This run uses the ASAP7 PDK with modified .lib files. The gates' delay, capacitance and power values were changed, so the results differ from those of the original ASAP7. The other PDK files (.lef, .gds, wire RC) are unchanged.

--- src/rtl/gsram_result_reader.sv ---
// Sweeps the 10x10 GSRAM row-major, streams every score on a valid/ready port
// and emits one signed argmax (predicted class) per row.
module gsram_result_reader #(
    parameter int DATA_W = 16,
    parameter int ROWS   = 10,
    parameter int COLS   = 10
) (
    input  logic              clk,
    input  logic              reset,
    input  logic              start,
    output logic              busy,
    output logic              done,
    output logic              gsram_rd_en,
    output logic [3:0]        gsram_addr_row,
    output logic [3:0]        gsram_addr_col,
    input  logic [DATA_W-1:0] gsram_rdata,
    output logic              out_valid,
    input  logic              out_ready,
    output logic [DATA_W-1:0] out_data,
    output logic [3:0]        out_row,
    output logic [3:0]        out_col,
    output logic              out_last,
    output logic              class_valid,
    output logic [3:0]        class_row,
    output logic [3:0]        class_idx,
    output logic [DATA_W-1:0] class_score
);

    localparam logic [3:0] LAST_ROW = 4'(ROWS - 1);
    localparam logic [3:0] LAST_COL = 4'(COLS - 1);

    typedef enum logic [2:0] {
        IDLE,
        ISSUE,
        CAPTURE,
        SEND,
        CLASS,
        FIN
    } state_t;

    state_t state, state_nx;

    logic [3:0]               row;
    logic [3:0]               col;
    logic signed [DATA_W-1:0] max_q;
    logic [3:0]               idx_q;
    logic                     handshake;

    assign handshake = (state == SEND) && out_ready;

    always_comb begin
        state_nx = state;
        case (state)
            IDLE:    if (start) state_nx = ISSUE;
            ISSUE:   state_nx = CAPTURE;
            CAPTURE: state_nx = SEND;
            SEND: begin
                if (out_ready) state_nx = (col == LAST_COL) ? CLASS : ISSUE;
            end
            CLASS:   state_nx = (row == LAST_ROW) ? FIN : ISSUE;
            FIN:     state_nx = IDLE;
            default: state_nx = IDLE;
        endcase
    end

    // Address and strobe are only non-zero while a read is being issued.
    assign busy           = (state != IDLE);
    assign done           = (state == FIN);
    assign gsram_rd_en    = (state == ISSUE);
    assign gsram_addr_row = (state == ISSUE) ? row : '0;
    assign gsram_addr_col = (state == ISSUE) ? col : '0;
    assign out_valid      = (state == SEND);
    assign class_valid    = (state == CLASS);

    always_ff @(posedge clk) begin
        if (reset) begin
            state       <= IDLE;
            row         <= '0;
            col         <= '0;
            max_q       <= '0;
            idx_q       <= '0;
            out_data    <= '0;
            out_row     <= '0;
            out_col     <= '0;
            out_last    <= 1'b0;
            class_row   <= '0;
            class_idx   <= '0;
            class_score <= '0;
        end else begin
            state <= state_nx;
            case (state)
                IDLE: begin
                    if (start) begin
                        row <= '0;
                        col <= '0;
                    end
                end
                CAPTURE: begin
                    out_data <= gsram_rdata;
                    out_row  <= row;
                    out_col  <= col;
                    out_last <= (col == LAST_COL);
                    // Strict signed compare: ties keep the lower column.
                    if (col == '0) begin
                        max_q <= $signed(gsram_rdata);
                        idx_q <= '0;
                    end else if ($signed(gsram_rdata) > max_q) begin
                        max_q <= $signed(gsram_rdata);
                        idx_q <= col;
                    end
                end
                SEND: begin
                    if (handshake) begin
                        if (col == LAST_COL) begin
                            class_row   <= row;
                            class_idx   <= idx_q;
                            class_score <= max_q;
                        end else begin
                            col <= col + 4'd1;
                        end
                    end
                end
                CLASS: begin
                    col <= '0;
                    if (row != LAST_ROW) row <= row + 4'd1;
                end
                default: ;
            endcase
        end
    end

endmodule

--- config.mk ---
export PLATFORM = asap7
export DESIGN_NAME = gsram_result_reader
export DESIGN_NICKNAME = d
export VERILOG_FILES = /design/src/rtl/gsram_result_reader.sv
export SDC_FILE = /design/constraint.sdc
export NUM_CORES = 1
export LEC_CHECK = 0
export BC_NLDM_LIB_FILES = /design/modified/asap7sc7p5t_AO_RVT_FF_nldm_211120.lib /design/modified/asap7sc7p5t_INVBUF_RVT_FF_nldm_220122.lib /design/modified/asap7sc7p5t_OA_RVT_FF_nldm_211120.lib /design/modified/asap7sc7p5t_SIMPLE_RVT_FF_nldm_211120.lib /design/modified/asap7sc7p5t_SEQ_RVT_FF_nldm_220123.lib
export BUFFER_PORTS_ARGS = -buffer_cell BUFx2_ASAP7_75t_R
export CORE_MARGIN = 1.5
export CORE_UTILIZATION = 25
export CORNER = BC
export DETAILED_ROUTE_END_ITERATION = 12
export SETUP_SLACK_MARGIN = 30.0
export SLEW_MARGIN = 15
export SYNTH_ARGS = -nofsm -noshare
export SYNTH_HDL_FRONTEND = slang
export SYNTH_SLANG_ARGS = --single-unit
--- constraint.sdc ---
# times in ps, capacitances in fF
create_clock -name clk -period 230 [get_ports clk]
set_input_delay 23 -clock clk [delete_from_list [all_inputs] [get_ports clk]]
set_output_delay 23 -clock clk [all_outputs]
set_load 5 [all_outputs]
--- asap7_excerpts/config.mk ---
# Excerpt of asap7/config.mk
# The design's config.mk overrides what is set with ?=.
export DONT_USE_CELLS          = *x1p*_ASAP7* *xp*_ASAP7*
export DONT_USE_CELLS          += SDF* ICG*
export IO_PLACER_H             ?= M4
export IO_PLACER_V             ?= M5
export PLACE_DENSITY ?= 0.60
export MIN_ROUTING_LAYER       ?= M2
export MIN_CLK_ROUTING_LAYER   ?= M4
export MAX_ROUTING_LAYER       ?= M7
--- asap7_excerpts/tech.lef ---
# Excerpt of asap7/lef/asap7_tech_1x_201209.lef
LAYER M2
  TYPE ROUTING ;
  DIRECTION HORIZONTAL ;
  WIDTH 0.018 ;
  PITCH 0.045 0.036 ;
END M2
LAYER M3
  TYPE ROUTING ;
  DIRECTION VERTICAL ;
  PITCH 0.036 ;
  WIDTH 0.018 ;
END M3
LAYER M4
  TYPE ROUTING ;
  DIRECTION HORIZONTAL ;
  PITCH 0.048 ;
  WIDTH 0.024 ;
END M4
LAYER M5
  TYPE ROUTING ;
  DIRECTION VERTICAL ;
  PITCH 0.048 ;
  WIDTH 0.024 ;
END M5
LAYER M6
  TYPE ROUTING ;
  DIRECTION HORIZONTAL ;
  PITCH 0.064 ;
  WIDTH 0.032 ;
END M6
LAYER M7
  TYPE ROUTING ;
  DIRECTION VERTICAL ;
  PITCH 0.064 ;
  WIDTH 0.032 ;
  TYPE ROUTING ;
  DIRECTION VERTICAL ;
END M7
# Excerpt of asap7/lef/asap7sc7p5t_28_R_1x_220121a.lef
SITE asap7sc7p5t
  CLASS CORE ;
  SIZE 0.054 BY 0.270 ;
END asap7sc7p5t
--- asap7_excerpts/setRC.tcl ---
# Excerpt of asap7/setRC.tcl
# kohm/um and fF/um, for estimates until the routed wires are extracted.
set_layer_rc -layer M2 -resistance 4.62311E-02 -capacitance 1.84542E-01
set_layer_rc -layer M3 -resistance 3.63251E-02 -capacitance 1.53955E-01
set_layer_rc -layer M4 -resistance 2.03083E-02 -capacitance 1.89434E-01
set_layer_rc -layer M5 -resistance 1.93005E-02 -capacitance 1.71593E-01
set_layer_rc -layer M6 -resistance 1.18619E-02 -capacitance 1.76146E-01
set_layer_rc -layer M7 -resistance 1.25311E-02 -capacitance 1.47030E-01
set_wire_rc -signal -resistance 3.23151E-02 -capacitance 1.73323E-01
set_wire_rc -clock -resistance 5.13971E-02 -capacitance 1.44549E-01
--- asap7_excerpts/modified/cells.lib ---
/* modified .lib: these are not the original PDK's values */
/* Excerpt of the modified library that the flow read. Cells: for some kinds of gate, the type with
   the most instances after synthesis of run 1. Some cells of the worst setup path after synthesis
   of run 1 are included. Some of that path's arcs have their delay table, with only the index
   points near the path's slews and loads. Of an arc's conditions, only those that set its delay on
   the path are kept. Further tables are examples, with their first few index points only. All files
   have the units and conditions of the first. Other cells, attributes and tables are omitted. */
/* /design/modified/asap7sc7p5t_AO_RVT_FF_nldm_211120.lib (modified) */
library (asap7sc7p5t_AO_RVT_FF_nldm_211120) {
  delay_model : table_lookup;
  capacitive_load_unit (1,ff);
  leakage_power_unit : "1pW";
  time_unit : "1ps";
  voltage_unit : "1V";
  input_threshold_pct_fall : 50;
  input_threshold_pct_rise : 50;
  nom_voltage : 0.77;
  output_threshold_pct_fall : 50;
  output_threshold_pct_rise : 50;
  slew_lower_threshold_pct_fall : 10;
  slew_lower_threshold_pct_rise : 10;
  slew_upper_threshold_pct_fall : 90;
  slew_upper_threshold_pct_rise : 90;
  lu_table_template (delay_template_7x7_x1) {
    variable_1 : input_net_transition;
    variable_2 : total_output_net_capacitance;
  }
  cell (AO21x1_ASAP7_75t_R) {
    area : 0.08748;
    leakage_power () {
      value : 90.2166;
    }
    pin (Y) {
      direction : output;
      function : "(A1 * A2) + (B)";
      max_capacitance : 46.08;
    }
    pin (A1) {
      direction : input;
      capacitance : 0.663409;
      rise_capacitance : 0.663409;
      fall_capacitance : 0.654409;
    }
    pin (A2) {
      direction : input;
      capacitance : 0.678565;
      rise_capacitance : 0.678565;
      fall_capacitance : 0.678381;
    }
    pin (B) {
      direction : input;
      capacitance : 0.678875;
      rise_capacitance : 0.670695;
      fall_capacitance : 0.678875;
    }
  }
  cell (AOI221x1_ASAP7_75t_R) {
    area : 0.20412;
    pin (Y) {
      direction : output;
      function : "(!A1 * !B1 * !C) + (!A1 * !B2 * !C) + (!A2 * !B1 * !C) + (!A2 * !B2 * !C)";
      max_capacitance : 46.08;
      timing () {
        related_pin : "B2";
        timing_sense : negative_unate;
        timing_type : combinational;
        when : "(A1 * !A2 * B1 * !C)";
        cell_fall (delay_template_7x7_x1) {
          index_1 ("10, 20");
          index_2 ("0.72, 1.44, 2.88");
          values ( \
            "10.9232, 13.9325, 19.7879", \
            "12.553, 15.7781, 21.6815" \
          );
        }
      }
    }
    pin (A1) {
      direction : input;
      capacitance : 1.04396;
      rise_capacitance : 1.0257;
      fall_capacitance : 1.04396;
    }
    pin (A2) {
      direction : input;
      capacitance : 0.994789;
      rise_capacitance : 0.98411;
      fall_capacitance : 0.994789;
    }
    pin (B1) {
      direction : input;
      capacitance : 1.04652;
      rise_capacitance : 1.02984;
      fall_capacitance : 1.04652;
    }
    pin (B2) {
      direction : input;
      capacitance : 1.0028;
      rise_capacitance : 0.992904;
      fall_capacitance : 1.0028;
    }
    pin (C) {
      direction : input;
      capacitance : 1.02007;
      rise_capacitance : 1.02007;
      fall_capacitance : 1.01882;
    }
  }
}
/* /design/modified/asap7sc7p5t_INVBUF_RVT_FF_nldm_220122.lib (modified) */
library (asap7sc7p5t_INVBUF_RVT_FF_nldm_211120) {
  lu_table_template (delay_template_7x7_x1) {
    variable_1 : input_net_transition;
    variable_2 : total_output_net_capacitance;
  }
  cell (BUFx2_ASAP7_75t_R) {
    area : 0.0729;
    leakage_power () {
      value : 84.3692;
    }
    pin (Y) {
      direction : output;
      function : "A";
      max_capacitance : 92.16;
    }
    pin (A) {
      direction : input;
      capacitance : 0.652057;
      rise_capacitance : 0.652057;
      fall_capacitance : 0.651678;
    }
  }
  cell (BUFx6f_ASAP7_75t_R) {
    area : 0.1458;
    pin (Y) {
      direction : output;
      function : "A";
      max_capacitance : 184.32;
      timing () {
        related_pin : "A";
        timing_sense : positive_unate;
        timing_type : combinational;
        cell_fall (delay_template_7x7_x1) {
          index_1 ("20, 40, 80");
          index_2 ("2.88, 5.76, 11.52, 23.04");
          values ( \
            "15.783, 17.3613, 19.9632, 24.6186", \
            "20.0205, 21.6864, 24.409, 29.1648", \
            "25.9644, 27.776, 30.704, 35.6262" \
          );
        }
      }
    }
    pin (A) {
      direction : input;
      capacitance : 1.50647;
      rise_capacitance : 1.50647;
      fall_capacitance : 1.50247;
    }
  }
  cell (INVx1_ASAP7_75t_R) {
    area : 0.04374;
    leakage_power () {
      value : 35.2255;
    }
    pin (Y) {
      direction : output;
      function : "!A";
      max_capacitance : 46.08;
      timing () {
        related_pin : "A";
        timing_sense : negative_unate;
        timing_type : combinational;
        cell_rise (delay_template_7x7_x1) {
          index_1 ("5, 10");
          index_2 ("0.72, 1.44, 2.88");
          values ( \
            "3.60364, 4.97388, 7.65702", \
            "4.62915, 6.14069, 8.81174" \
          );
        }
      }
    }
    pin (A) {
      direction : input;
      capacitance : 0.656367;
      rise_capacitance : 0.656331;
      fall_capacitance : 0.656367;
    }
  }
}
/* /design/modified/asap7sc7p5t_OA_RVT_FF_nldm_211120.lib (modified) */
library (asap7sc7p5t_OA_RVT_FF_nldm_211120) {
  lu_table_template (delay_template_7x7_x1) {
    variable_1 : input_net_transition;
    variable_2 : total_output_net_capacitance;
  }
  power_lut_template (power_template_7x7_x1) {
    variable_1 : input_transition_time;
    variable_2 : total_output_net_capacitance;
  }
  cell (OA211x2_ASAP7_75t_R) {
    area : 0.11664;
    leakage_power () {
      value : 112.067;
    }
    pin (Y) {
      direction : output;
      function : "(A1 * B * C) + (A2 * B * C)";
      max_capacitance : 92.16;
      timing () {
        related_pin : "B";
        timing_sense : positive_unate;
        timing_type : combinational;
        when : "(A1 * A2 * C)";
        cell_fall (delay_template_7x7_x1) {
          index_1 ("5, 10");
          index_2 ("1.44, 2.88, 5.76");
          values ( \
            "25.0595, 27.8808, 32.3624", \
            "26.6114, 29.4295, 33.9214" \
          );
        }
      }
      internal_power () {
        related_pin : "C";
        when : "(!A1 * A2 * B)";
        rise_power (power_template_7x7_x1) {
          index_1 ("5, 10");
          index_2 ("1.44, 2.88, 5.76");
          values ( \
            "0.178985, 0.183664, 0.190865", \
            "0.177325, 0.181845, 0.189109" \
          );
        }
      }
    }
    pin (A1) {
      direction : input;
      capacitance : 0.476226;
      rise_capacitance : 0.472242;
      fall_capacitance : 0.476226;
    }
    pin (A2) {
      direction : input;
      capacitance : 0.501969;
      rise_capacitance : 0.501659;
      fall_capacitance : 0.501969;
    }
    pin (B) {
      direction : input;
      capacitance : 0.384575;
      rise_capacitance : 0.384575;
      fall_capacitance : 0.378656;
    }
    pin (C) {
      direction : input;
      capacitance : 0.39359;
      rise_capacitance : 0.39359;
      fall_capacitance : 0.386445;
    }
  }
}
/* /design/modified/asap7sc7p5t_SIMPLE_RVT_FF_nldm_211120.lib (modified) */
library (asap7sc7p5t_SIMPLE_RVT_FF_nldm_250407) {
  lu_table_template (delay_template_7x7) {
    variable_1 : input_net_transition;
    variable_2 : total_output_net_capacitance;
  }
  power_lut_template (power_template_7x7) {
    variable_1 : input_transition_time;
    variable_2 : total_output_net_capacitance;
  }
  cell (AND3x1_ASAP7_75t_R) {
    area : 0.08748;
    cell_leakage_power : 37.3997;
    leakage_power () {
      value : 37.3997;
    }
    pin (Y) {
      direction : output;
      function : "(A * B * C)";
      max_capacitance : 46.08;
    }
    pin (A) {
      direction : input;
      capacitance : 0.516124;
      rise_capacitance : 0.515413;
      fall_capacitance : 0.516124;
    }
    pin (B) {
      direction : input;
      capacitance : 0.483833;
      rise_capacitance : 0.483833;
      fall_capacitance : 0.475008;
    }
    pin (C) {
      direction : input;
      capacitance : 0.509879;
      rise_capacitance : 0.509879;
      fall_capacitance : 0.500448;
    }
  }
  cell (AND5x2_ASAP7_75t_R) {
    area : 0.2916;
    pin (Y) {
      direction : output;
      function : "(A * B * C * D * E)";
      max_capacitance : 368.64;
      timing () {
        related_pin : "A";
        timing_sense : positive_unate;
        timing_type : combinational;
        cell_rise (delay_template_7x7) {
          index_1 ("10, 20, 40");
          index_2 ("5.76, 11.52, 23.04");
          values ( \
            "25.3899, 33.0243, 46.5948", \
            "27.4847, 35.0979, 48.6983", \
            "30.7671, 38.4942, 52.1273" \
          );
        }
      }
    }
    pin (A) {
      direction : input;
      capacitance : 0.858438;
      rise_capacitance : 0.855791;
      fall_capacitance : 0.858438;
    }
    pin (B) {
      direction : input;
      capacitance : 0.820494;
      rise_capacitance : 0.820494;
      fall_capacitance : 0.795996;
    }
    pin (C) {
      direction : input;
      capacitance : 0.845608;
      rise_capacitance : 0.845608;
      fall_capacitance : 0.820897;
    }
    pin (D) {
      direction : input;
      capacitance : 0.819301;
      rise_capacitance : 0.819301;
      fall_capacitance : 0.791778;
    }
    pin (E) {
      direction : input;
      capacitance : 0.810042;
      rise_capacitance : 0.810042;
      fall_capacitance : 0.782489;
    }
  }
  cell (MAJx2_ASAP7_75t_R) {
    area : 0.13122;
    cell_leakage_power : 97.9634;
    leakage_power () {
      value : 97.9634;
    }
    pin (Y) {
      direction : output;
      function : "(A * B) + (A * C) + (B * C)";
      max_capacitance : 92.16;
      timing () {
        related_pin : "A";
        timing_sense : positive_unate;
        timing_type : combinational;
        cell_rise (delay_template_7x7) {
          index_1 ("5, 10, 20");
          index_2 ("1.44, 2.88");
          values ( \
            "11.0522, 12.7622", \
            "12.0128, 13.7201", \
            "13.9129, 15.6151" \
          );
        }
      }
    }
    pin (A) {
      direction : input;
      capacitance : 0.607282;
      rise_capacitance : 0.607282;
      fall_capacitance : 0.607;
    }
    pin (B) {
      direction : input;
      capacitance : 1.15064;
      rise_capacitance : 1.14048;
      fall_capacitance : 1.15064;
    }
    pin (C) {
      direction : input;
      capacitance : 0.990895;
      rise_capacitance : 0.988549;
      fall_capacitance : 0.990895;
    }
  }
  cell (NAND2x1_ASAP7_75t_R) {
    area : 0.08748;
    cell_leakage_power : 62.7996;
    leakage_power () {
      value : 62.7996;
    }
    pin (Y) {
      direction : output;
      function : "(!A) + (!B)";
      max_capacitance : 46.08;
      timing () {
        related_pin : "A";
        timing_sense : negative_unate;
        timing_type : combinational;
        cell_rise (delay_template_7x7) {
          index_1 ("5, 10, 20");
          index_2 ("0.72, 1.44, 2.88");
          values ( \
            "9.22838, 11.6111, 16.2427", \
            "11.1788, 13.5758, 18.2389", \
            "14.6302, 17.4822, 22.3292" \
          );
        }
      }
      internal_power () {
        related_pin : "B";
        rise_power (power_template_7x7) {
          index_1 ("5, 10");
          index_2 ("0.72, 1.44, 2.88");
          values ( \
            "0.183884, 0.201045, 0.216747", \
            "0.167713, 0.182602, 0.19992" \
          );
        }
      }
    }
    pin (A) {
      direction : input;
      capacitance : 1.08977;
      rise_capacitance : 1.08977;
      fall_capacitance : 1.05576;
    }
    pin (B) {
      direction : input;
      capacitance : 1.09136;
      rise_capacitance : 1.08973;
      fall_capacitance : 1.09136;
    }
  }
  cell (NOR2x1_ASAP7_75t_R) {
    area : 0.08748;
    cell_leakage_power : 45.8729;
    leakage_power () {
      value : 45.8729;
    }
    pin (Y) {
      direction : output;
      function : "(!A * !B)";
      max_capacitance : 46.08;
      timing () {
        related_pin : "A";
        timing_sense : negative_unate;
        timing_type : combinational;
        cell_rise (delay_template_7x7) {
          index_1 ("5, 10");
          index_2 ("0.72, 1.44");
          values ( \
            "4.53052, 5.7919", \
            "5.3443, 6.64594" \
          );
        }
      }
    }
    pin (A) {
      direction : input;
      capacitance : 0.860658;
      rise_capacitance : 0.831673;
      fall_capacitance : 0.860658;
    }
    pin (B) {
      direction : input;
      capacitance : 0.87231;
      rise_capacitance : 0.87231;
      fall_capacitance : 0.870762;
    }
  }
  cell (OR3x1_ASAP7_75t_R) {
    area : 0.08748;
    cell_leakage_power : 44.4121;
    leakage_power () {
      value : 44.4121;
    }
    pin (Y) {
      direction : output;
      function : "(A) + (B) + (C)";
      max_capacitance : 46.08;
      timing () {
        related_pin : "C";
        timing_sense : positive_unate;
        timing_type : combinational;
        cell_fall (delay_template_7x7) {
          index_1 ("5, 10, 20");
          index_2 ("0.72, 1.44");
          values ( \
            "16.3909, 18.5216", \
            "17.125, 19.2548", \
            "18.5382, 20.6583" \
          );
        }
      }
    }
    pin (A) {
      direction : input;
      capacitance : 0.562178;
      rise_capacitance : 0.562178;
      fall_capacitance : 0.561122;
    }
    pin (B) {
      direction : input;
      capacitance : 0.527341;
      rise_capacitance : 0.517256;
      fall_capacitance : 0.527341;
    }
    pin (C) {
      direction : input;
      capacitance : 0.55579;
      rise_capacitance : 0.54452;
      fall_capacitance : 0.55579;
    }
  }
  cell (XOR2x2_ASAP7_75t_R) {
    area : 0.16038;
    cell_leakage_power : 152.988;
    leakage_power () {
      value : 152.988;
    }
    pin (Y) {
      direction : output;
      function : "(A * !B) + (!A * B)";
      max_capacitance : 92.16;
      timing () {
        related_pin : "B";
        timing_sense : non_unate;
        timing_type : combinational;
        cell_rise (delay_template_7x7) {
          index_1 ("20, 40");
          index_2 ("1.44, 2.88, 5.76");
          values ( \
            "20.9807, 22.922, 26.2309", \
            "24.258, 26.1907, 29.4952" \
          );
        }
      }
    }
    pin (A) {
      direction : input;
      capacitance : 0.955993;
      rise_capacitance : 0.88197;
      fall_capacitance : 0.955993;
    }
    pin (B) {
      direction : input;
      capacitance : 1.03847;
      rise_capacitance : 1.03847;
      fall_capacitance : 1.03219;
    }
  }
}
/* /design/modified/asap7sc7p5t_SEQ_RVT_FF_nldm_220123.lib (modified) */
library (asap7sc7p5t_SEQ_RVT_FF_nldm_220123) {
  lu_table_template (delay_template_7x7) {
    variable_1 : input_net_transition;
    variable_2 : total_output_net_capacitance;
  }
  power_lut_template (passive_power_template_7x1) {
    variable_1 : input_transition_time;
  }
  cell (DFFHQNx1_ASAP7_75t_R) {
    area : 0.2916;
    leakage_power () {
      value : 93.4328;
    }
    pin (QN) {
      direction : output;
      function : "IQN";
      max_capacitance : 46.08;
      timing () {
        related_pin : "CLK";
        timing_sense : non_unate;
        timing_type : rising_edge;
        cell_rise (delay_template_7x7) {
          index_1 ("5, 10, 20");
          index_2 ("2.88, 5.76");
          values ( \
            "30.1984, 36.6711", \
            "31.2913, 37.7786", \
            "33.1362, 39.61" \
          );
        }
      }
    }
    pin (CLK) {
      direction : input;
      capacitance : 0.600311;
      rise_capacitance : 0.595066;
      fall_capacitance : 0.600311;
      internal_power () {
        when : "(!D * !QN)";
        fall_power (passive_power_template_7x1) {
          index_1 ("5, 10");
          values ( \
            "0.445262, 0.441668" \
          );
        }
      }
    }
    pin (D) {
      direction : input;
      capacitance : 0.714552;
      rise_capacitance : 0.714552;
      fall_capacitance : 0.712144;
    }
    ff (IQN,IQNN) {
      clocked_on : "CLK";
      next_state : "!D";
    }
  }
}
# results with the modified .lib
# Use of the excerpt's cells after synthesis of run 1
# synth_cells_by_type
cell,count,total_area_um2
INVx1,82,3.587
DFFHQNx1,80,23.328
OA211x2,71,8.281
NAND2x1,42,3.674
BUFx2,24,1.750
OR3x1,23,2.012
XOR2x2,11,1.764
NOR2x1,11,0.962
AO21x1,9,0.787
AND3x1,7,0.612
MAJx2,5,0.656
BUFx6f,2,0.292
AND5x2,1,0.292
AOI221x1,1,0.204
types not in the excerpt (22),69,7.436
all cells,438,55.637

# Worst setup path after synthesis of run 1, arc by arc
# No wires, ideal clock.
# synth_path_start
path_type,register to register
launch_clock_arrival_ps,0.0
# synth_arcs
cell,arc,edges,input_slew_ps,fanout,output_load_fF,arc_delay_ps
DFFHQNx1,CLK->QN,rise->rise,0.0,4,3.93,31.4
XOR2x2,B->Y,rise->rise,22.5,1,0.50,20.1
AND4x1,D->Y,rise->rise,4.8,2,1.52,20.7
AND5x2,A->Y,rise->rise,12.7,2,1.39,20.2
AOI221x1,B2->Y,rise->fall,10.1,1,0.48,10.0
OA31x2,B1->Y,fall->fall,18.3,5,5.87,30.6
BUFx6f,A->Y,fall->fall,20.1,10,6.62,17.8
OR3x1,C->Y,fall->fall,9.0,1,0.38,16.0
OA211x2,B->Y,fall->fall,5.7,1,0.71,23.9
# synth_capture
t_arrival_ps,190.6
required_time_ps,222.8
path_slack_ps,32.2

# results with the modified .lib
==> results.toml, run 1 <==
[run_status]
status = "completed"

[worst_setup_path]
timing.critical_path.fanout_max = 12
critical_path.endpoint_type = "flip-flop"
data_required_time_at_the_worst_endpoint_ps = 276
r2r-end = "max_q[5]"
cp.arrival_ps = 246
critical_path_class = "reg2reg"
rr_startpoint = "max_q[3]"
worst_setup_path_start_kind = "flip-flop"
ff2ff_setup_slack_ps = 30
r2r.worst_path.cells = 8

[logic_synthesis]
ys_async_sr_fraction = 0
postSynthNetCount = 458
post_synth_most_frequent_cells = "INVx1, DFFHQNx1, OA211x2"
dominantRegCellSynth = "DFFHQNx1"
yosysTopAreaCell = "DFFHQNx1"
yosys.cell_types.count = 36
post_synthesis_instance_area_um2 = 55.6
synth.yosys.seq_area_share = 0.419
syn_inst = 438
synth_most_common_cell = "INVx1"
synth.yosys.warnings = 1
postSynthRegisterBits = 80
netlist_top_cells_area = "DFFHQNx1, OA211x2, NAND2x1"
synthDominantCellAreaShare = 0.419
synth.avg_cell_area_um2 = 0.127

[worst_hold_path]
worst_hold_path_type = "in2reg"
hold-path-endpoint = "max_q[1]"
hold_depth = 2
holdCritStartpoint = "gsram_rdata[1]"

[clock_network]
cts_root_buf = "BUFx4"
tritoncts = "built"
clk_pin_slew_worst_paths_ps = 20
total_clock_buffers_created_by_cts = 9
clock_path_buffers = 2
clock_tree.htree_level_count = 3
clk_latency_ps = 49
numClockSinks = 80

[flow_run]
max_cap_violations = 0

[power]
combPwrFrac = 0.301
power_frac_seq = 0.375
clkPwrFrac = 0.323
internal_power_mw = 0.625
static-leakage-power_nw = 38.2
switching_power_mw = 0.400
worst_vdd_rail_ir_drop_mv = 3.29
power_switching_share = 0.390
power_density_mw_per_mm2 = 15100

[drt]
route.detailed.drc = 0
detailedRoute.firstIterationViolations = 104
per_cell_routed_wire_length_um = 2.00
ant_nets = 0
wirelength_um = 1310
route.vias.total = 4155
drtPass1Iterations = 4
drt-vias-per-instance = 6.34

[cells_and_area]
finish.instance_area_um2 = 67.8
layout-area-overhead-vs-synth_pct = 21.8
fillers = 1044
layout-drive-gt1-share = 0.495
antenna_cells = 0
layout.nets = 562

[sta]
finalClockSkew_ps = 4.64
finalWorstSetupSlack_ps = 29.8
worstMarginPinSlew_ps = 57.5
unrepaired_setup_endpoints_after_global_routing = "true"
fmaxAchievable_mhz = 4990
final.period_utilization = 0.871
report.final.setup_viol = 0
min_period_ps = 200
timing_max_transition_violations_final = 0
finalHoldViolations = 0
fin_setup_tns_ps = 0
timing.slew.headroom = 0.820
finalHoldWorstSlack_ps = 3.35

[placed_design]
port-buffer-count = 81
place_area_um2 = 63.7
post-dp-hpwl_um = 970
gp_congestion = 0.560
dp_slack_ps = 11.6

[global_routing]
grt_first_pass_wirelength_um = 2020
maximum_number_of_pins_on_one_net_before_global_route_repair = 35
vias_in_the_first_global_route = 3912
grt.overflow.total = 0
global_route.usage.total = 0.0496

[floorplan]
die_width_um = 17.9
i_o_pins = 82
core_um2 = 217
fp.dieH_um = 17.9
rows = 54
initial_utilization = 0.256
design.die.area_um2 = 321
-- flip-flops by register name (all words and copies together), names as in the netlist, 4 cells and up --
name         count
class_idx        4
col              4
out_row          4
out_data        16
max_q           16
idx_q            4
row              4
class_score     16
out_col          4
class_row        4
-- layer usage --
layer | share of wire | track usage | routed length (um) | vias up
M1 | - | - | - | 1667
M7 | 0 | 0 | 0 | -
M3 | 0.46 | 0.0912 | 600 | 214
M5 | 0.040 | 0.0205 | 52 | 0
M6 | 0 | 0 | 0 | 0
M2 | 0.41 | 0.107 | 535 | 2214
M4 | 0.094 | 0.0254 | 124 | 60
-- power by group through the flow --
stage          Clock, mW  Sequential [mW]  Combinational [mW]
5_1_grt            0.355            0.387               0.324
2_1_floorplan          0            0.399               0.231
4_1_cts            0.337            0.385               0.309
3_3_place_gp           0            0.402               0.282
3_5_place_dp           0            0.403               0.284
6_report           0.331            0.385               0.309
-- layout make-up --
| type | instances | area (um^2) | share of cell area |
|---|---|---|---|
| clock inverter | 4 | 0.583 | 0.00861 |
| clock buffer | 12 | 1.22 | 0.0181 |
| tap | 108 | 3.15 | 0.0465 |
| timing repair buffer | 121 | 9.35 | 0.138 |
| multi-input combinational | 248 | 26.5 | 0.391 |
| inverter | 82 | 3.59 | 0.0529 |
| sequential | 80 | 23.4 | 0.345 |
-- layout by cell type, fill, tap and decap left out, types with 3 or more instances in the layout --
cell       n
NOR2x1    11
AND4x1     5
NAND2x1   42
BUFx2     98
AND3x1     7
AO22x1     3
BUFx6f     3
OA211x2   71
DFFHQNx1  78
BUFx4      9
OR2x2     22
AND2x2     4
INVx1     82
BUFx3     21
OR3x1     23
OA21x2     6
OR3x4      4
MAJx2      5
XOR2x2    11
AO21x1     9
AOI21x1    6
-- cell families (layout without fill, tap and decap cells) --
group	Yosys count	after routing	synth area share
xor+xnor	12	12	0.0346
simple gates	128	128	0.214
flops	80	80	0.419
fa+ha+maj	5	5	0.0118
buf+inv	110	219	0.104
compound gates	103	103	0.216
-- worst max-delay path by stage --
stage / startpoint / endpoint / slack, ps / cells after the start
floorplan: max_q[13] / max_q[10] / 32 / 8
global placement: gsram_rdata[13] / max_q[3] / 14 / 9
detailed placement: gsram_rdata[14] / max_q[4] / 12 / 9
CTS: max_q[3] / idx_q[2] / 30 / 8
global route: max_q[13] / max_q[4] / 24 / 8
finish: max_q[3] / max_q[5] / 30 / 8
-- critical path, stage by stage (launching register included) --
cell	delay (ps)
DFFHQNx1	34
XOR2x2	15
OA211x2	25
OA21x2	13
OA211x2	21
OA31x2	26
BUFx6f	20
OR3x1	17
OA211x2	24
-- per-stage QoR --
stage	util	std cells	power, mW
6_report	0.312	655	1.02
5_1_grt	0.312	655	1.07
4_1_cts	0.311	652	1.03
3_5_place_dp	0.293	611	0.687
3_3_place_gp	0.293	611	0.684
2_1_floorplan	-	438	0.630
-- repair_timing --
item                                   in CTS  in global routing
hold buffers                               14                  2
pin swaps                                   3                  3
setup buffers                              11                  1
resized for setup                           2                  0
endpoints found under the hold margin      22                  2
setup endpoints to repair                  18                 17
No activity file was read; power rests on OpenSTA's default activity.
==> run 2, diff against run 1 <==
CORE_UTILIZATION = 35   (was 25)
# results with the modified .lib
==> results.toml, run 2 (synthesis gave the netlist of run 1 again) <==
[worst_setup_path]
data_required_time_at_the_worst_endpoint_ps = 275
timing.critical_path.fanout_max = 9
master_of_the_slowest_instance_on_the_critical_path = "DFFHQNx1"
crit_path_cell_trace = "XOR2x2, OA211x2, OA21x2, OA211x2, OA31x2, BUFx6f, OR3x4, OA211x2"
critical_path.endpoint_type = "flip-flop"
critical_path_class = "reg2reg"
worstSetupStartpoint = "max_q[3]"
critical_path.max_stage_delay_ps = 34
r2r-end = "idx_q[1]"
ff2ff_setup_slack_ps = 27
critPathMostFrequentCell = "OA211x2"
rr_startpoint = "max_q[3]"
worst_setup_path_start_kind = "flip-flop"
cp.arrival_ps = 248
r2r.worst_path.cells = 8

[sta]
final.period_utilization = 0.881
finalHoldViolations = 0
fmaxAchievable_mhz = 4940
fin_setup_tns_ps = 0
worstMarginPinSlew_ps = 67.0
timing.slew.headroom = 0.791
min_period_ps = 203
report.final.setup_viol = 0
unrepaired_setup_endpoints_after_global_routing = "true"
finalClockSkew_ps = 3.41
timing_max_transition_violations_final = 0

[clock_network]
clk_pin_slew_worst_paths_ps = 19
numClockSinks = 80
clock_path_buffers = 2
clk_latency_ps = 47
tritoncts = "built"
clock_tree.htree_level_count = 3
cts_root_buf = "BUFx4"
total_clock_buffers_created_by_cts = 9

[power]
power_density_mw_per_mm2 = 15400
worst_vdd_rail_ir_drop_mv = 3.83
static-leakage-power_nw = 38.0

[floorplan]
fp.dieH_um = 15.6
rows = 46
die_width_um = 15.6
i_o_pins = 82
core_um2 = 156
design.die.area_um2 = 244
initial_utilization = 0.356

[drt]
route.detailed.drc = 0
route.vias.total = 4199
per_cell_routed_wire_length_um = 1.98
detailedRoute.firstIterationViolations = 84
ant_nets = 0
drtPass1Iterations = 4
drt-vias-per-instance = 6.61
wirelength_um = 1260

[worst_hold_path]
holdCritStartpoint = "gsram_rdata[13]"
worst_hold_path_type = "in2reg"
hold-path-endpoint = "max_q[13]"
hold_depth = 2

[global_routing]
maximum_number_of_pins_on_one_net_before_global_route_repair = 49
vias_in_the_first_global_route = 3912
grt.overflow.total = 0
global_route.usage.total = 0.0633
grt_first_pass_wirelength_um = 1970

[cells_and_area]
antenna_cells = 0
utilization_of_the_core_after_routing = 0.428
layout.nets = 558
fillers = 823
layout-drive-gt1-share = 0.490
final_cell_mix = "BUFx2, INVx1, DFFHQNx1, OA211x2, NAND2x1"
layout.cells.most_common = "BUFx2"
seqCellArea_um2 = 23.3
area_occupied_by_multi_input_gates_um2 = 26.5
layout-area-overhead-vs-synth_pct = 20.2
layout_top_registers = "class_score x16, max_q x16, out_data x16"

[placed_design]
port-buffer-count = 81
gp_congestion = 0.533
post-dp-hpwl_um = 894

[flow_run]
max_cap_violations = 0

[run_status]
status = "completed"
[run 2: how the worst max path moves through the flow]
| stage | to | cells after the start | slack [ps] |
|---|---|---|---|
| 2_1_floorplan | max_q[10] | 8 | 32 |
| 3_3_place_gp | max_q[3] | 9 | 8 |
| 3_5_place_dp | max_q[3] | 9 | 6 |
| 4_1_cts | idx_q[1] | 8 | 29 |
| 5_1_grt | idx_q[0] | 8 | 24 |
| 6_report | idx_q[1] | 8 | 27 |
[run 2: what timing repair did]
action | 4_1_cts | 5_1_grt
hold endpoints to repair | 14 | 5
pin swaps | 1 | 3
hold buffers | 7 | 5
setup buffers | 9 | 1
gates resized for setup | 1 | 0
setup endpoints to repair | 18 | 19
[run 2: power by group]
| part | total, mW | internal, mW | switching [mW] |
|---|---|---|---|
| Sequential | 0.385 | 0.355 | 0.0299 |
| Combinational | 0.309 | 0.155 | 0.153 |
| Clock | 0.333 | 0.127 | 0.205 |
| Total | 1.03 | 0.638 | 0.389 |
[run 2: cell type report]
type	count	area share
Clock inverter	2	0.00240
Multi-Input combinational cell	248	0.397
Timing Repair Buffer	117	0.136
Inverter	82	0.0537
Sequential cell	80	0.349
Clock buffer	14	0.0218
Tap cell	92	0.0401
[run 2: per-layer routing]
metal | vias up | track usage | wire length, um
M1 | 1659 | - | -
M2 | 2244 | 0.135 | 486
M3 | 231 | 0.120 | 587
M4 | 65 | 0.0258 | 121
M5 | 0 | 0.0289 | 61
M6 | 0 | 0 | 0
M7 | - | 0 | 0
[run 2: critical path, delay by kind of cell (launching register included)]
kind                      cells  cell delay [ps]
DFF                           1               34
xor gates and xnor gates      1               16
buffers and inverters         1               16
and+or+nand+nor               1               27
AOI/OAI and AO/OA             5              106
[run 2: stage by stage]
step                      power (mW)  instance area [um^2]  hold WS [ps]  std cells  setup WS (ps)
after floorplan                0.630                  55.6          33.4        438           32.2
after global placement         0.688                  63.4          37.6        597           7.67
after detailed placement       0.690                  63.4          37.8        597           5.86
after CTS                       1.03                  66.4         0.164        629           28.7
after global routing            1.06                  66.8         0.318        635           23.9
final                           1.03                  66.8          2.74        635           27.4
==> run 3, diff against run 2 <==
BUFFER_PORTS_ARGS = default   (was -buffer_cell BUFx2_ASAP7_75t_R)
CAP_MARGIN = 30   (was default)
DONT_BUFFER_PORTS = 1   (was default)
clock period = 190 ps   (was 230 ps; I/O delays follow)
# results with the modified .lib
==> results.toml, run 3 (synthesis gave the netlist of run 1 again) <==
[worst_setup_path]
worst-path-stages = 8
data_required_time_at_the_worst_endpoint_ps = 236
critical_path_class = "reg2reg"
timing.critical_path.to = "max_q[1]"
r2r-end = "max_q[1]"
family_with_the_most_delay_on_the_worst_path = "compound AO/OA/AOI/OAI gates"
cp.arrival_ps = 244
path_buf_inv = 1
r2r.worst_path.cells = 8
crit_path_cell_trace = "XOR2x2, AND4x1, AND5x2, AOI221x1, OA31x2, BUFx3, OR3x1, OA211x2"
critical_path.endpoint_type = "flip-flop"
master_of_the_slowest_instance_on_the_critical_path = "OA31x2"
critical_path.max_stage_delay_ps = 32
ff2ff_setup_slack_ps = -8
rr_startpoint = "max_q[14]"
worstSetupStartpoint = "max_q[14]"
worst_setup_path_start_kind = "flip-flop"
timing.critical_path.fanout_max = 6

[power]
power_frac_seq = 0.377
power_switching_share = 0.382
internal_power_mw = 0.755
clkPwrFrac = 0.311
worst_vdd_rail_ir_drop_mv = 4.39
combPwrFrac = 0.312
static-leakage-power_nw = 36.8
power_density_mw_per_mm2 = 18700
switching_power_mw = 0.466
totalPowerFinal_mw = 1.22

[drt]
ant_nets = 0
route.detailed.drc = 0
per_cell_routed_wire_length_um = 2.19
wirelength_um = 1310
route.vias.total = 4036
drt-vias-per-instance = 6.75
drtPass1Iterations = 6
detailedRoute.firstIterationViolations = 88

[worst_hold_path]
worst_hold_path_type = "in2reg"
holdCritStartpoint = "reset"
hold_depth = 1

[sta]
finalHoldWorstSlack_ps = -32.5
fmaxAchievable_mhz = 5050
report.final.setup_viol = 17
final.period_utilization = 1.04
timing_max_transition_violations_final = 0
unrepaired_setup_endpoints_after_global_routing = "true"
timing.slew.headroom = 0.787
worstMarginPinSlew_ps = 68.2
fin_setup_tns_ps = -111
finalHoldViolations = 8
finalWorstSetupSlack_ps = -8.20
min_period_ps = 198
finalClockSkew_ps = 4.14

[floorplan]
core_um2 = 156
design.die.area_um2 = 244
initial_utilization = 0.356
i_o_pins = 82
die_width_um = 15.6
fp.dieH_um = 15.6
rows = 46

[global_routing]
grt_first_pass_wirelength_um = 2000
groute.layer.m4.usage = 0.0375
grt.overflow.total = 0
grt_util_m3 = 0.128
maximum_number_of_pins_on_one_net_before_global_route_repair = 32
vias_in_the_first_global_route = 3782
globalRoutem2Util = 0.134
global_route.usage.total = 0.0654
grt.busiest_layer = "M2"

[clock_network]
total_clock_buffers_created_by_cts = 9
clk_pin_slew_worst_paths_ps = 19
tritoncts = "built"
cts_root_buf = "BUFx4"
clock_tree.htree_level_count = 3
cts_hold_buffers = 39
clk_latency_ps = 48
numClockSinks = 80
clock_path_buffers = 2

[cells_and_area]
antenna_cells = 0
final_cell_mix = "INVx1, DFFHQNx1, OA211x2, NAND2x1, BUFx2"
finish.instance_area_um2 = 65.5
layout_top_registers = "class_score x16, max_q x16, out_data x16"
layout-area-overhead-vs-synth_pct = 17.7
layout-drive-gt1-share = 0.482
utilization_of_the_core_after_routing = 0.419
layout.nets = 522

[run_status]
status = "finished, violations left"
violations = "negative hold slack, negative setup slack"

[placed_design]
port-buffer-count = 0
post-dp-hpwl_um = 880
place_area_um2 = 59.1
gp_congestion = 0.519

[flow_run]
max_cap_violations = 0
-- run 3: cell types whose count changed in the layout (fill, tap and decap cells not counted), sizes merged --
| cell | delta |
|---|---|
| BUF | -41 |
| OR3 | +1 |
| INV | +1 |
| AND3 | +1 |
| OA31 | +1 |
-- run 3: layout make-up --
type / count / area [um^2]
Tap cell: 92 / 2.68
Inverter: 82 / 3.62
Multi-Input combinational cell: 251 / 27.9
Timing Repair Buffer: 78 / 6.49
Clock inverter: 3 / 0.248
Fill cell: 788 / 90.8
Clock buffer: 12 / 1.22
Sequential cell: 80 / 23.3
-- run 3: stage by stage --
step	cells	setup WS, ps
after floorplan	438	-6.68
after global placement	534	-10.2
after detailed placement	534	-12.0
after CTS	594	-8.51
after global routing	598	-14.6
final	598	-8.20
-- run 3: worst min-delay path by stage --
stage / slack [ps] / end
floorplan: 29 / row[0]
global placement: 17 / row[3]
detailed placement: 17 / row[3]
CTS: -35 / row[3]
global route: -36 / row[3]
finish: -32 / row[3]
-- run 3: what timing repair did --
item,4_1_cts,5_1_grt
resized for setup,7,15
endpoints found under the hold margin,44,8
cloned,3,1
pin swaps,10,6
endpoints found under the setup margin,52,46
setup buffers,3,3
-- run 3: power by group through the flow --
stage               Combinational (mW)  Clock [mW]  Sequential, mW
finish                           0.381       0.380           0.461
global route                     0.398       0.405           0.464
CTS                              0.373       0.386           0.461
detailed placement               0.341           0           0.476
global placement                 0.339           0           0.475
floorplan                        0.281           0           0.483
-- run 3: per-layer routing --
layer  up-vias  routed length [um]
M1        1593                   -
M2        2167                 497
M3         215                 616
M4          61                 149
M5           0                  49
M6           0                   0
M7           -                   0
